==> config.mk <==
export PLATFORM = ihp-sg13g2
export DESIGN_NAME = qam_modulator_gen_flat
export DESIGN_NICKNAME = d
export VERILOG_FILES = /design/src/rtl/qam_modulator_gen_pkg.sv /design/src/rtl/qam_modulator_gen_if.sv /design/src/rtl/qam_modulator_gen_symbol_fifo.sv /design/src/rtl/qam_modulator_gen.sv /design/src/flat_wrapper.sv
export SDC_FILE = /design/constraint.sdc
export NUM_CORES = 1
export LEC_CHECK = 0
export BUFFER_PORTS_ARGS = -buffer_cell sg13g2_buf_2
export CAP_MARGIN = 30
export CORE_MARGIN = 24
export CORE_UTILIZATION = 43
export CTS_CLUSTER_SIZE = 8
export DETAILED_ROUTE_END_ITERATION = 6
export PLACE_DENSITY_LB_ADDON = 0.25
export SLEW_MARGIN = 20
export SYNTH_ARGS = -nofsm -noshare
export SYNTH_HDL_FRONTEND = slang
export SYNTH_SLANG_ARGS = --single-unit
==> constraint.sdc <==
create_clock -name ipClk -period 2.8 [get_ports ipClk]
set_input_delay 0.28 -clock ipClk [delete_from_list [all_inputs] [get_ports ipClk]]
set_output_delay 0.28 -clock ipClk [all_outputs]
set_load 0.02 [all_outputs]
==> src/rtl/qam_modulator_gen_pkg.sv <==
// Shared types and helpers for the generic QAM modulator: constellation modes,
// FSM states, bits-per-axis per mode and the Gray-coded axis level mapping.
package qam_modulator_gen_pkg;

    typedef enum logic [1:0] {
        QAM_BPSK = 2'd0,
        QAM_QPSK = 2'd1,
        QAM_16   = 2'd2,
        QAM_64   = 2'd3
    } qam_mode_e;

    typedef enum logic {
        IDLE   = 1'b0,
        ACTIVE = 1'b1
    } qam_state_e;

    localparam int unsigned BITS_BPSK = 1;
    localparam int unsigned BITS_QPSK = 1;
    localparam int unsigned BITS_16   = 2;
    localparam int unsigned BITS_64   = 3;

    localparam int AMP_W = 4;

    function automatic int unsigned bits_per_axis(input qam_mode_e mode);
        int unsigned k;
        case (mode)
            QAM_BPSK: k = BITS_BPSK;
            QAM_QPSK: k = BITS_QPSK;
            QAM_16:   k = BITS_16;
            default:  k = BITS_64;
        endcase
        return k;
    endfunction

    // Zero-padded upper Gray bits decode to zero, so one 3-bit decoder serves every k.
    function automatic logic signed [AMP_W-1:0] axis_level(input logic [2:0] bits,
                                                           input int unsigned k);
        logic [2:0] b;
        logic [2:0] g;
        int         lvl;
        b    = bits & 3'((1 << k) - 1);
        g[2] = b[2];
        g[1] = b[2] ^ b[1];
        g[0] = g[1] ^ b[0];
        lvl  = 2 * int'(g) - ((1 << k) - 1);
        return AMP_W'(lvl);
    endfunction

endpackage

==> src/rtl/qam_modulator_gen_if.sv <==
// Symbol handshake between the symbol source (master) and the modulator (slave).
interface qam_modulator_gen_if #(
    parameter int MAX_BITS = 6
);
    logic [MAX_BITS-1:0] ipSymbol;
    logic                ipSymbolValid;
    logic                opSymbolReady;

    modport master (
        output ipSymbol,
        output ipSymbolValid,
        input  opSymbolReady
    );

    modport slave (
        input  ipSymbol,
        input  ipSymbolValid,
        output opSymbolReady
    );
endinterface

==> src/rtl/qam_modulator_gen_symbol_fifo.sv <==
// Small synchronous symbol FIFO with occupancy output; no write-to-read bypass,
// so a pushed word is poppable from the following cycle onwards.
module qam_modulator_gen_symbol_fifo #(
    parameter  int WIDTH = 6,
    parameter  int DEPTH = 8,
    localparam int PTR_W = $clog2(DEPTH),
    localparam int LVL_W = $clog2(DEPTH + 1)
) (
    input  logic             clk,
    input  logic             rst_n,
    input  logic             push_i,
    input  logic [WIDTH-1:0] wdata_i,
    input  logic             pop_i,
    output logic [WIDTH-1:0] rdata_o,
    output logic [LVL_W-1:0] level_o,
    output logic             ready_o
);

    logic [WIDTH-1:0] mem_q [DEPTH];
    logic [WIDTH-1:0] mem_d [DEPTH];
    logic [PTR_W-1:0] wr_ptr_q, wr_ptr_d;
    logic [PTR_W-1:0] rd_ptr_q, rd_ptr_d;
    logic [LVL_W-1:0] count_q, count_d;
    logic             do_push, do_pop;

    assign ready_o = (count_q != LVL_W'(DEPTH));
    assign level_o = count_q;
    assign rdata_o = mem_q[rd_ptr_q];

    // Callers only push when ready and pop when non-empty; the guards keep the level sane regardless.
    assign do_push = push_i && ready_o;
    assign do_pop  = pop_i && (count_q != '0);

    always_comb begin
        mem_d    = mem_q;
        wr_ptr_d = wr_ptr_q;
        rd_ptr_d = rd_ptr_q;
        count_d  = count_q;
        if (do_push) begin
            mem_d[wr_ptr_q] = wdata_i;
            wr_ptr_d        = wr_ptr_q + PTR_W'(1);
        end
        if (do_pop) begin
            rd_ptr_d = rd_ptr_q + PTR_W'(1);
        end
        if (do_push && !do_pop) begin
            count_d = count_q + LVL_W'(1);
        end else if (!do_push && do_pop) begin
            count_d = count_q - LVL_W'(1);
        end
    end

    always_ff @(posedge clk or negedge rst_n) begin
        if (!rst_n) begin
            for (int i = 0; i < DEPTH; i++) begin
                mem_q[i] <= '0;
            end
            wr_ptr_q <= '0;
            rd_ptr_q <= '0;
            count_q  <= '0;
        end else begin
            mem_q    <= mem_d;
            wr_ptr_q <= wr_ptr_d;
            rd_ptr_q <= rd_ptr_d;
            count_q  <= count_d;
        end
    end

endmodule

==> src/rtl/qam_modulator_gen.sv <==
// Generic BPSK..64-QAM modulator: buffers symbols, holds each for a programmable
// number of ticks, Gray-maps it to I/Q amplitudes and mixes with the NCO carrier.
module qam_modulator_gen
    import qam_modulator_gen_pkg::*;
#(
    parameter  int DATA_W     = 18,
    parameter  int OUT_W      = 20,
    parameter  int MAX_BITS   = 6,
    parameter  int FIFO_DEPTH = 8,
    parameter  int TICK_W     = 16,
    localparam int LVL_W      = $clog2(FIFO_DEPTH + 1)
) (
    input  logic                     ipClk,
    input  logic                     ipReset,
    input  logic                     ipEnable,
    input  logic [1:0]               ipMode,
    input  logic [TICK_W-1:0]        ipSymbolTicks,
    qam_modulator_gen_if.slave       sym_if,
    input  logic signed [DATA_W-1:0] ipI,
    input  logic signed [DATA_W-1:0] ipQ,
    output logic signed [OUT_W-1:0]  opModulated,
    output logic                     opModulatedValid,
    output logic                     opSymbolStrobe,
    output logic                     opUnderflow,
    output logic [LVL_W-1:0]         opFifoLevel
);

    localparam int PROD_W = DATA_W + AMP_W;
    localparam int SUM_W  = DATA_W + 5;
    localparam int SHIFT  = SUM_W - OUT_W;

    qam_state_e                state_q, state_d;
    qam_mode_e                 mode_q, mode_d;
    logic [MAX_BITS-1:0]       sym_q, sym_d;
    logic [TICK_W-1:0]         cnt_q, cnt_d;
    logic                      strobe_q, strobe_d;
    logic                      underflow_q, underflow_d;
    logic                      load;

    logic                      fifo_ready;
    logic                      fifo_push;
    logic [MAX_BITS-1:0]       fifo_head;
    logic [LVL_W-1:0]          fifo_level;

    logic [5:0]                sym6;
    logic signed [AMP_W-1:0]   amp_i, amp_q;
    logic signed [PROD_W-1:0]  prod_i_q, prod_i_d;
    logic signed [PROD_W-1:0]  prod_q_q, prod_q_d;
    logic signed [SUM_W-1:0]   sum;
    logic signed [OUT_W-1:0]   out_q, out_d;
    logic                      act_d1_q, act_d1_d;
    logic                      valid_q, valid_d;

    assign fifo_push            = sym_if.ipSymbolValid && fifo_ready;
    assign sym_if.opSymbolReady = fifo_ready;

    qam_modulator_gen_symbol_fifo #(
        .WIDTH (MAX_BITS),
        .DEPTH (FIFO_DEPTH)
    ) u_symbol_fifo (
        .clk     (ipClk),
        .rst_n   (ipReset),
        .push_i  (fifo_push),
        .wdata_i (sym_if.ipSymbol),
        .pop_i   (load),
        .rdata_o (fifo_head),
        .level_o (fifo_level),
        .ready_o (fifo_ready)
    );

    // Symbol sequencer: a load pops the FIFO and samples mode/ticks; nothing else reads them.
    always_comb begin
        state_d     = state_q;
        mode_d      = mode_q;
        sym_d       = sym_q;
        cnt_d       = cnt_q;
        strobe_d    = 1'b0;
        underflow_d = 1'b0;
        load        = 1'b0;
        case (state_q)
            IDLE: begin
                if (ipEnable && fifo_level != '0) begin
                    load = 1'b1;
                end
            end
            ACTIVE: begin
                if (cnt_q != '0) begin
                    cnt_d = cnt_q - TICK_W'(1);
                end else if (ipEnable && fifo_level != '0) begin
                    load = 1'b1;
                end else begin
                    state_d     = IDLE;
                    underflow_d = ipEnable;
                end
            end
            default: state_d = IDLE;
        endcase
        if (load) begin
            state_d  = ACTIVE;
            sym_d    = fifo_head;
            mode_d   = qam_mode_e'(ipMode);
            cnt_d    = (ipSymbolTicks == '0) ? '0 : ipSymbolTicks - TICK_W'(1);
            strobe_d = 1'b1;
        end
    end

    // Unused high symbol bits are dropped by the per-mode slices below.
    always_comb begin
        sym6  = 6'(sym_q);
        amp_i = '0;
        amp_q = '0;
        case (mode_q)
            QAM_BPSK: begin
                amp_i = axis_level({2'b00, sym6[0]}, bits_per_axis(QAM_BPSK));
            end
            QAM_QPSK: begin
                amp_i = axis_level({2'b00, sym6[1]}, bits_per_axis(QAM_QPSK));
                amp_q = axis_level({2'b00, sym6[0]}, bits_per_axis(QAM_QPSK));
            end
            QAM_16: begin
                amp_i = axis_level({1'b0, sym6[3:2]}, bits_per_axis(QAM_16));
                amp_q = axis_level({1'b0, sym6[1:0]}, bits_per_axis(QAM_16));
            end
            default: begin
                amp_i = axis_level(sym6[5:3], bits_per_axis(QAM_64));
                amp_q = axis_level(sym6[2:0], bits_per_axis(QAM_64));
            end
        endcase
        if (state_q != ACTIVE) begin
            amp_i = '0;
            amp_q = '0;
        end
    end

    // Two-stage mixer: products first, then the full-precision difference and arithmetic shift.
    always_comb begin
        prod_i_d = PROD_W'(ipI) * PROD_W'(amp_i);
        prod_q_d = PROD_W'(ipQ) * PROD_W'(amp_q);
        sum      = SUM_W'(prod_i_q) - SUM_W'(prod_q_q);
        out_d    = OUT_W'(sum >>> SHIFT);
        act_d1_d = (state_q == ACTIVE);
        valid_d  = act_d1_q;
    end

    always_ff @(posedge ipClk or negedge ipReset) begin
        if (!ipReset) begin
            state_q     <= IDLE;
            mode_q      <= QAM_BPSK;
            sym_q       <= '0;
            cnt_q       <= '0;
            strobe_q    <= 1'b0;
            underflow_q <= 1'b0;
            prod_i_q    <= '0;
            prod_q_q    <= '0;
            out_q       <= '0;
            act_d1_q    <= 1'b0;
            valid_q     <= 1'b0;
        end else begin
            state_q     <= state_d;
            mode_q      <= mode_d;
            sym_q       <= sym_d;
            cnt_q       <= cnt_d;
            strobe_q    <= strobe_d;
            underflow_q <= underflow_d;
            prod_i_q    <= prod_i_d;
            prod_q_q    <= prod_q_d;
            out_q       <= out_d;
            act_d1_q    <= act_d1_d;
            valid_q     <= valid_d;
        end
    end

    assign opModulated      = out_q;
    assign opModulatedValid = valid_q;
    assign opSymbolStrobe   = strobe_q;
    assign opUnderflow      = underflow_q;
    assign opFifoLevel      = fifo_level;

endmodule

==> src/flat_wrapper.sv <==
// flat-port wrapper written by rule: the top's interface ports become plain ports
module qam_modulator_gen_flat import qam_modulator_gen_pkg::*;
#(
    parameter  int DATA_W     = 18,
    parameter  int OUT_W      = 20,
    parameter  int MAX_BITS   = 6,
    parameter  int FIFO_DEPTH = 8,
    parameter  int TICK_W     = 16,
    localparam int LVL_W      = $clog2(FIFO_DEPTH + 1)
)
  (ipClk, ipReset, ipEnable, ipMode, ipSymbolTicks, ipI, ipQ, opModulated, opModulatedValid, opSymbolStrobe, opUnderflow, opFifoLevel, sym_if_ipSymbol, sym_if_ipSymbolValid, sym_if_opSymbolReady);
  qam_modulator_gen_if #(.MAX_BITS(MAX_BITS)) sym_if_i ();
  input  logic ipClk;
  input  logic ipReset;
  input  logic ipEnable;
  input  logic [1:0] ipMode;
  input  logic [TICK_W-1:0] ipSymbolTicks;
  input  logic signed [DATA_W-1:0] ipI;
  input  logic signed [DATA_W-1:0] ipQ;
  output logic signed [OUT_W-1:0] opModulated;
  output logic opModulatedValid;
  output logic opSymbolStrobe;
  output logic opUnderflow;
  output logic [LVL_W-1:0] opFifoLevel;
  input wire logic [$bits(sym_if_i.ipSymbol)-1:0] sym_if_ipSymbol;
  input wire logic [$bits(sym_if_i.ipSymbolValid)-1:0] sym_if_ipSymbolValid;
  output wire logic [$bits(sym_if_i.opSymbolReady)-1:0] sym_if_opSymbolReady;
  assign sym_if_i.ipSymbol = sym_if_ipSymbol;
  assign sym_if_i.ipSymbolValid = sym_if_ipSymbolValid;
  assign sym_if_opSymbolReady = sym_if_i.opSymbolReady;
  qam_modulator_gen #(.DATA_W(DATA_W), .OUT_W(OUT_W), .MAX_BITS(MAX_BITS), .FIFO_DEPTH(FIFO_DEPTH), .TICK_W(TICK_W)) u_core (.ipClk(ipClk), .ipReset(ipReset), .ipEnable(ipEnable), .ipMode(ipMode), .ipSymbolTicks(ipSymbolTicks), .sym_if(sym_if_i), .ipI(ipI), .ipQ(ipQ), .opModulated(opModulated), .opModulatedValid(opModulatedValid), .opSymbolStrobe(opSymbolStrobe), .opUnderflow(opUnderflow), .opFifoLevel(opFifoLevel));
endmodule
# Word level (Yosys, flattened, before mapping)
# Cells that the tools add are included.
# classes
n_lt_le_gt_ge	3
shift	0
n_mul	2
n_mux	26
add_sub_neg	13
n_bitwise	9
n_eq_ne	3
n_div	0
n_reduce_logical	17
# op_table
op	n
$mux 16	4
$bwmux 48	1
$mul 18x4->22	2
$sub 16x1->16 const B	2
$pmux 4 s3	2
$sub 22x22->23	1
$bmux 6 s3	1
$demux 6 s3	1
$mux 6	3
$logic_not 16->1	1
$mux 4	4
$reduce_bool 16->1	1
$mux 1	9
$ge 4x4->1 const B	2
$not 3->4	2
$sub 3x2->4 const B	2
$sub 4x3->4 const B	2
$logic_and 1x1->1	7
$add 3x1->3 const B	2
$reduce_bool 2->1	3
$sub 2x1->3 const B	2
$xor 1x1->1	6
$add 4x1->4 const B	1
$lt 4x1->1 const B	1
other kinds (10)	11
# word_totals
reg_bits	151
n_memories	0
ramBits	0
latch_bits	0
romBits	0
elab_cells	95

# Logic depth before layout (Yosys ltp)
# Gate-level depths: netlist of the first run.
# depth
depth_word	9
mapped_depth	25
mapped_depth_nobuf	17

# Hierarchy
# A second synthesis of the first run with hierarchy kept.
# hier_totals
hier_cells	1713
hier_area_um2	23794.9
# modules_own_cells
mod	instances	area_per_inst_um2	cells_per_inst	seq_area_each_um2
qam_modulator_gen	1	18732.7	1510	4458.0
qam_modulator_gen_symbol_fifo	1	5062.2	203	2841.4

# Worst setup path before layout of the first run
# No wires, ideal clock.
# synth_path
kind	flip-flop to flip-flop
startpoint	register u_core.sym_q[5] (netlist: u_core.sym6[5])
endpoint	register u_core.prod_i_q[17]
path_buffers	7
path_stages_with_launch	24
t_arrival_ns	2.715
path_slack_ns	-0.045
path_cell_list	dfrbpq_1 -> buf_8 -> xnor2_1 -> nor3_2 -> or4_1 -> buf_8 -> a221oi_1 -> or3_1 -> and4_1 -> buf_1 -> nor2_1 -> buf_2 -> mux2_1 -> o21ai_1 -> a22oi_1 -> and4_1 -> buf_4 -> o21ai_1 -> buf_4 -> o21ai_1 -> buf_4 -> nand2b_1 -> a221oi_1 -> xnor2_1
# synth_via
elab_chain_cells	6
# synth_lines
item	line_no	source
start, declared	qam_modulator_gen.sv:34	logic [MAX_BITS-1:0] sym_q, sym_d;
start signal, assigned	qam_modulator_gen.sv:161	sym_q <= sym_d;
$xor 1x1->1	qam_modulator_gen_pkg.sv:43	g[1] = b[2] ^ b[1];
$xor 1x1->1	qam_modulator_gen_pkg.sv:44	g[0] = g[1] ^ b[0];
$sub 4x3->4 *	qam_modulator_gen_pkg.sv:45	lvl = 2 * int'(g) - ((1 << k) - 1);
$pmux 4 s3 *	qam_modulator_gen.sv:112	case (mode_q)
$mux 4 *	qam_modulator_gen.sv:129	if (state_q != ACTIVE) begin
$mul 18x4->22 *	qam_modulator_gen.sv:137	prod_i_d = PROD_W'(ipI) * PROD_W'(amp_i);
named net u_core.prod_i_d[17]	qam_modulator_gen.sv:47	logic signed [PROD_W-1:0] prod_i_q, prod_i_d;
end signal, assigned	qam_modulator_gen.sv:165	prod_i_q <= prod_i_d;
end, declared	qam_modulator_gen.sv:47	
# The timed path passes the listed nets; every way through them passes the cells marked *.
# A chain may end at the register's enable or synchronous reset.

# Worst setup path after layout of the first run
# layout_path
startpoint	register u_core.sym_q[2] (netlist: u_core.sym6[2])
endpoint	register u_core.prod_i_q[13]
# layout_via
elab_chain_cells	5
# layout_lines
item	line_no
$xor 1x1->1	qam_modulator_gen_pkg.sv:44
$sub 3x2->4	qam_modulator_gen_pkg.sv:45
$pmux 4 s3	qam_modulator_gen.sv:112
$mux 4	qam_modulator_gen.sv:129
$mul 18x4->22	qam_modulator_gen.sv:137
named net u_core.prod_i_d[13]	qam_modulator_gen.sv:47
# The timed path passes the listed nets, and every way through them passes these cells.

==> results of run 1 <==
## metal layers
metal | vias to the layer above | global-route usage | share of wire
Metal5 | - | 0 | 0.00046
Metal3 | 396 | 0.132 | 0.44
Metal2 | 6397 | 0.204 | 0.52
Metal1 | 7475 | - | -
Metal4 | 6 | 0.000402 | 0.041
## repair_timing
| item | CTS | global route |
|---|---|---|
| gates resized for setup | 31 | 65 |
| pin swaps | 41 | 85 |
| cloned | 0 | 0 |
| setup buffers | 53 | 63 |
| endpoints found under the setup margin | 16 | 52 |
| hold endpoints to repair | 0 | 0 |
## worst paths after layout
kind	end	from	slack, ps
worst max-delay path	u_core.prod_i_q[13]	u_core.sym6[2]	-170
worst min-delay path	u_core.cnt_q[0]	ipSymbolTicks[0]	80
worst min register to register	u_core.opModulatedValid	u_core.act_d1_q	200
max in group asynchronous	u_core.opModulated[0]	ipReset	1850
min in group asynchronous	u_core.prod_q_q[3]	ipReset	190
worst max register to register	u_core.prod_i_q[13]	u_core.sym6[2]	-170
## flip-flops by register name (all words and copies together), names as in the netlist
signal                         count
u_core.mode_q                      2
u_core.u_symbol_fifo.level_o       4
u_core.u_symbol_fifo.wr_ptr_q      3
u_core.opModulated                20
u_core.opSymbolStrobe              1
u_core.act_d1_q                    1
u_core.u_symbol_fifo.rd_ptr_q      3
u_core.act_d1_d                    1
u_core.sym6                        6
u_core.u_symbol_fifo.mem_q        48
u_core.prod_q_q                   21
u_core.cnt_q                      16
u_core.opUnderflow                 1
u_core.opModulatedValid            1
u_core.prod_i_q                   21
## kinds of logic after synthesis
kind of cell,after synthesis
simple gates,724
compound gates,440
buf+inv,294
xor+xnor,219
flops,149
mux,89
## synth_stat cells, drive strengths merged
master	count	area (sq um)
a221oi	41	595
nor4	14	174
xor2	55	798
a21oi	113	1040
nand4	17	185
xnor2	164	2380
mux4	15	572
nand3b	10	127
and3	11	140
a22oi	42	456
or4	3	43.5
nand2	168	1230
or3	15	191
a21o	36	459
and4	6	87.1
or2	38	347
dfrbpq	149	7300
nor2b	56	512
nand2b	60	550
and2	46	417
buf	220	2220
nor3	68	660
nand3	60	544
o21ai	208	1890
inv	74	419
nor2	152	1120
mux2	74	1350
## layout make-up
type / instances / area (sq um) / area share
flip-flops and latches: 149 / 7310 / 0.240
inverters: 74 / 423 / 0.0139
clock buffers: 49 / 1500 / 0.0495
clock inverters: 11 / 59.9 / 0.00197
multi-input cells: 1472 / 16100 / 0.530
repair buffers: 605 / 5000 / 0.164
## worst max-delay path, stage by stage, from the launching register on
cell      delay, ps
dfrbpq_1        220
buf_2           120
nor2_2          100
nor3_2           60
or4_1           260
buf_8           110
o21ai_1         120
nand4_1         200
a21o_1          190
nand3_1          60
nand4_1         170
buf_1           120
o21ai_1         150
nand3b_1        160
buf_2           120
nand4_1          40
and4_2          220
nor2_2           40
o21ai_1         110
o21ai_1         140
xor2_1          130
## through the flow
step                      TNS [ps]  setup slack, ps
after floorplan              -4.63            -4.63
after global placement        -440             -106
after detailed placement     -1010             -165
after CTS                     -277            -67.6
after global routing         -6550             -394
final                        -1810             -175
## power groups by stage
stage / registers (uW) / clock network, uW / logic [uW]
6_report: 4300 / 2450 / 2870
5_1_grt: 4360 / 2570 / 3170
4_1_cts: 4310 / 2480 / 2780
3_5_place_dp: 4320 / 0 / 2730
3_3_place_gp: 4310 / 0 / 2670
2_1_floorplan: 4250 / 0 / 2080
==> impl_metrics.json, run 1 <==
{
  "relSlewSlack": 0.714,
  "h-tree-depth": 5,
  "peakVddDrop_mv": 5.17,
  "total_power_uw": 9620,
  "finalInstanceArea_sq_um": 30400,
  "syn2layout_area_growth_pct": 17.9,
  "synth_comb_area_leader": "simple AND/OR/NAND/NOR gates",
  "tightestPinTransition_ps": 718,
  "hold_class": "in -> reg",
  "cts.sinks": 149,
  "antennaDiodeCount": 0,
  "final_antenna_net_count": 0,
  "power_frac_seq": 0.447,
  "syn_area_per_cell_sq_um": 13.5,
  "setup_slack_ps": -175,
  "metal2_length_um": 28600,
  "hold_depth": 2,
  "cts_tree": "built",
  "overflow": 0,
  "drc": 0,
  "place_area_sq_um": 27600,
  "finalHoldViolations": 0,
  "cts_hold_repair.buffers": 0,
  "leakage_uw": 1.97,
  "std_cell_rows": 64,
  "synth_xor_area_frac": 0.123,
  "metal4_length_um": 2230,
  "grt_pass1_vias": 14100,
  "setup_violations": 17,
  "final_common_cell": "buf_1",
  "dieArea_sq_um": 85800,
  "syn-instance-count": 1915,
  "root_buffer": "buf_8",
  "min_period_over_period": 1.06,
  "clock_latency_ps": 380,
  "critical_path_class": "reg -> reg",
  "via_count": 14300,
  "wl_per_cell_um": 23.2,
  "coreArea_sq_um": 59200,
  "drv_fanout": 1,
  "drt_pass1_iterations": 5,
  "via_per_inst": 6.05,
  "cts_buffers": 49,
  "cp-end-kind": "flop",
  "syn_nets": 1979,
  "final_cell_mix": "buf_1 (421), o21ai_1 (208), xnor2_1 (164)",
  "ys_warn_count": 1,
  "synthMuxAreaShare": 0.0743,
  "fin_worst_skew_ps": 8.93,
  "io_buffers": 91,
  "metal3_wirelength_um": 23900,
  "whs_ps": 81.1,
  "clk_pin_slew_worst_paths_ps": 30,
  "internal-power_uw": 7150,
  "synth-simple-area-share": 0.245,
  "die_y_um": 293,
  "fillers": 3496,
  "p_per_area_nw_per_um2": 316,
  "finalNonFillerCells": 2360,
  "power_frac_comb": 0.298,
  "finalCriticalPeriod_ps": 2970,
  "syn_area_sq_um": 25800,
  "antenna_found_initial": 0,
  "ys_types": 44,
  "grt_pass1_wl_um": 86700,
  "p_clk_frac": 0.255,
  "max_clock_freq_mhz": 336,
  "grt_max_degree": 17,
  "place_congestion": 0.524,
  "dp_hpwl_um": 43300,
  "layout-drive-gt1-share": 0.134,
  "drt_iter0_markers": 866,
  "synth-seq-cells": 149,
  "ctsLongestPathBuffers": 3,
  "ff2ff_path_depth": 20,
  "cap_viol_max_count": 0,
  "cp.required_ps": 3040,
  "maxSlewViolCount": 0,
  "seq_area_frac_synth": 0.283,
  "arrival_ps": 3210,
  "rsz0062_at_grt": "true",
  "synth_compound_area_frac": 0.172,
  "cp-start-kind": "flop",
  "initial_core_util": 0.436,
  "switchingPower_uw": 2470,
  "sw_frac_of_total": 0.256,
  "ioPinCount": 92,
  "violations": "fanout limit, setup timing",
  "final_util": 0.514,
  "taps": 0,
  "wl_um": 54800,
  "critPathMaxFanout": 7,
  "dp.cells": 2190,
  "grt_usage": 0.0823,
  "die_w_um": 293,
  "outcome": "finished, violations left",
  "fin_nets": 2415
}
(Power assumes the default switching activity.)
==> run 2: changes to the inputs <==
clock period = 2.4 ns   (was 2.8 ns; I/O delays follow)
==> run 2 against run 1 <==
Against the previous run: the run still ends with fanout limit, setup timing unresolved; wire length increased by 4.3%; register-to-register slack lost 370 ps; power up 20%; count of clock-buffer cells in the layout is the same; sequential power increased by 17%; via count is 4.4% higher; worst setup slack got worse by 370 ps; global-route usage up 0.39 points; largest power group unchanged.
==> impl_metrics.json, run 2 (synthesis results as in run 1) <==
{
  "grt_pass1_vias": 14900,
  "min_period_over_period": 1.23,
  "dieArea_sq_um": 85800,
  "arrival_ps": 3180,
  "place_congestion": 0.508,
  "largest_register": "u_core.u_symbol_fifo.mem_q",
  "crit_chain": "buf_8 > nand2b_2 > nand2b_2 > buf_2 > a21oi_2 > mux2_1 > a221oi_1 > a221oi_1 > buf_2 > buf_1 > nor2_2 > a221oi_1 > or3_1 > a22oi_1 > o21ai_1 > buf_2 > a221oi_1 > a221oi_1 > buf_1 > a221oi_1 > or2_2 > xnor2_1",
  "metal3_wirelength_um": 24700,
  "dp.cells": 2367,
  "violations": "fanout limit, setup timing",
  "cpMostUsedCell": "a221oi_1",
  "reg_top3": "u_core.u_symbol_fifo.mem_q: 48 flops, u_core.prod_i_q: 21 flops, u_core.prod_q_q: 21 flops",
  "die_y_um": 293,
  "io_buffers": 91,
  "std_cell_rows": 64,
  "antennaDiodeCount": 0,
  "root_buffer": "buf_8",
  "grt_pass1_wl_um": 90300,
  "ctsLongestPathBuffers": 3,
  "dp_hpwl_um": 44800,
  "grt_max_degree": 17,
  "cts_buffers": 49,
  "hold_class": "in -> reg",
  "overflow": 0,
  "ioPinCount": 92,
  "h-tree-depth": 5,
  "cp_num_buf_inv": 6,
  "tns_ps": -9610,
  "peakVddDrop_mv": 7.14,
  "critical_path_class": "reg -> reg",
  "whs_ps": 43.8,
  "final_cell_mix": "buf_1 (583), o21ai_1 (208), buf_2 (175)",
  "metal2_length_um": 30100,
  "via_per_inst": 5.83,
  "grt_usage": 0.0862,
  "initial_core_util": 0.436,
  "relSlewSlack": 0.727,
  "finalNonFillerCells": 2556,
  "drt_pass1_iterations": 5,
  "leakage_uw": 1.89,
  "cp.required_ps": 2640,
  "drt_iter0_markers": 925,
  "drc": 0,
  "critPathMaxFanout": 6,
  "final_util": 0.545,
  "cp_top_family": "compound AO/OA/AOI/OAI gates",
  "max_stage_delay_ps": 230,
  "setup_slack_ps": -543,
  "cap_viol_max_count": 0,
  "largest_reg_flops": 48,
  "p_per_area_nw_per_um2": 358,
  "finalCriticalPeriod_ps": 2940,
  "drv_fanout": 1,
  "cts.sinks": 149,
  "antenna_found_initial": 0,
  "final_common_cell": "buf_1",
  "tightestPinTransition_ps": 686,
  "clock_latency_ps": 380,
  "cp-start-kind": "flop",
  "die_w_um": 293,
  "fin_worst_skew_ps": 7.68,
  "critPathSlowestCell": "dfrbpq_2",
  "finalHoldViolations": 0,
  "outcome": "finished, violations left",
  "pre_cts_ws_ps": -573,
  "clk_pin_slew_worst_paths_ps": 20,
  "cp-end-kind": "flop",
  "metal4_length_um": 2320,
  "cts_hold_repair.buffers": 0,
  "setup_violations": 28,
  "fin_nets": 2611,
  "taps": 0,
  "layout-drive-gt1-share": 0.152,
  "cts_tree": "built",
  "final_antenna_net_count": 0,
  "maxSlewViolCount": 0,
  "wl_um": 57200,
  "via_count": 14900,
  "max_clock_freq_mhz": 340,
  "coreArea_sq_um": 59200,
  "wl_per_cell_um": 22.4,
  "rsz0062_at_grt": "true",
  "fillers": 3401,
  "syn2layout_area_growth_pct": 25.1
}
run 2: cell count changes in the layout (fill, tap and decap cells not counted), moves of 6 or more:
cell / previous run / this run
buf_2: 158 / 175
buf_1: 421 / 583
buf_4: 11 / 17
a21oi_2: 14 / 25
buf_8: 48 / 59
nor2_1: 139 / 126
a21oi_1: 99 / 88
nor2_2: 13 / 26
run 2: worst paths after layout:
check	start	to	slack, ps	cells after the start
max	u_core.mode_q[0]	u_core.prod_q_q[19]	-540	22
max reg2reg	u_core.mode_q[0]	u_core.prod_q_q[19]	-540	22
min	ipSymbolTicks[0]	u_core.cnt_q[0]	40	2
max in group asynchronous	ipReset	u_core.u_symbol_fifo.mem_q[5]	1540	4
min reg2reg	u_core.act_d1_q	u_core.opModulatedValid	200	0
min in group asynchronous	ipReset	u_core.u_symbol_fifo.mem_q[32]	320	2
run 2: layer usage:
layer	global-route usage	part of all wire	up-vias
Metal5	0	0.00037	-
Metal3	0.138	0.43	407
Metal2	0.214	0.53	6628
Metal1	-	-	7863
Metal4	0.000502	0.041	4
run 2: cell type report:
cell class,count,area (sq um),share of cell area
multi-input combinational,1472,16300,0.505
timing repair buffer,801,6680,0.207
sequential,149,7320,0.227
clock inverter,11,59.9,0.00186
inverter,74,430,0.0133
clock buffer,49,1500,0.0466
run 2: repair_timing:
action,in CTS,in global routing
endpoints found under the setup margin,29,67
gates resized for setup,32,92
hold endpoints to repair,0,0
pin swaps,38,103
setup buffers,104,65
run 2: where the power goes:
group,switching (uW),total [uW],internal [uW]
registers,407,5030,4620
logic,1780,3680,1900
clock network,866,2860,1990
total,3050,11600,8510
run 2: through the flow:
stage	total power (uW)	instance area, sq um
finish	11600	32300
global route	12200	32300
CTS	11500	31700
detailed placement	8320	29200
global placement	8210	29200
floorplan	7390	26000
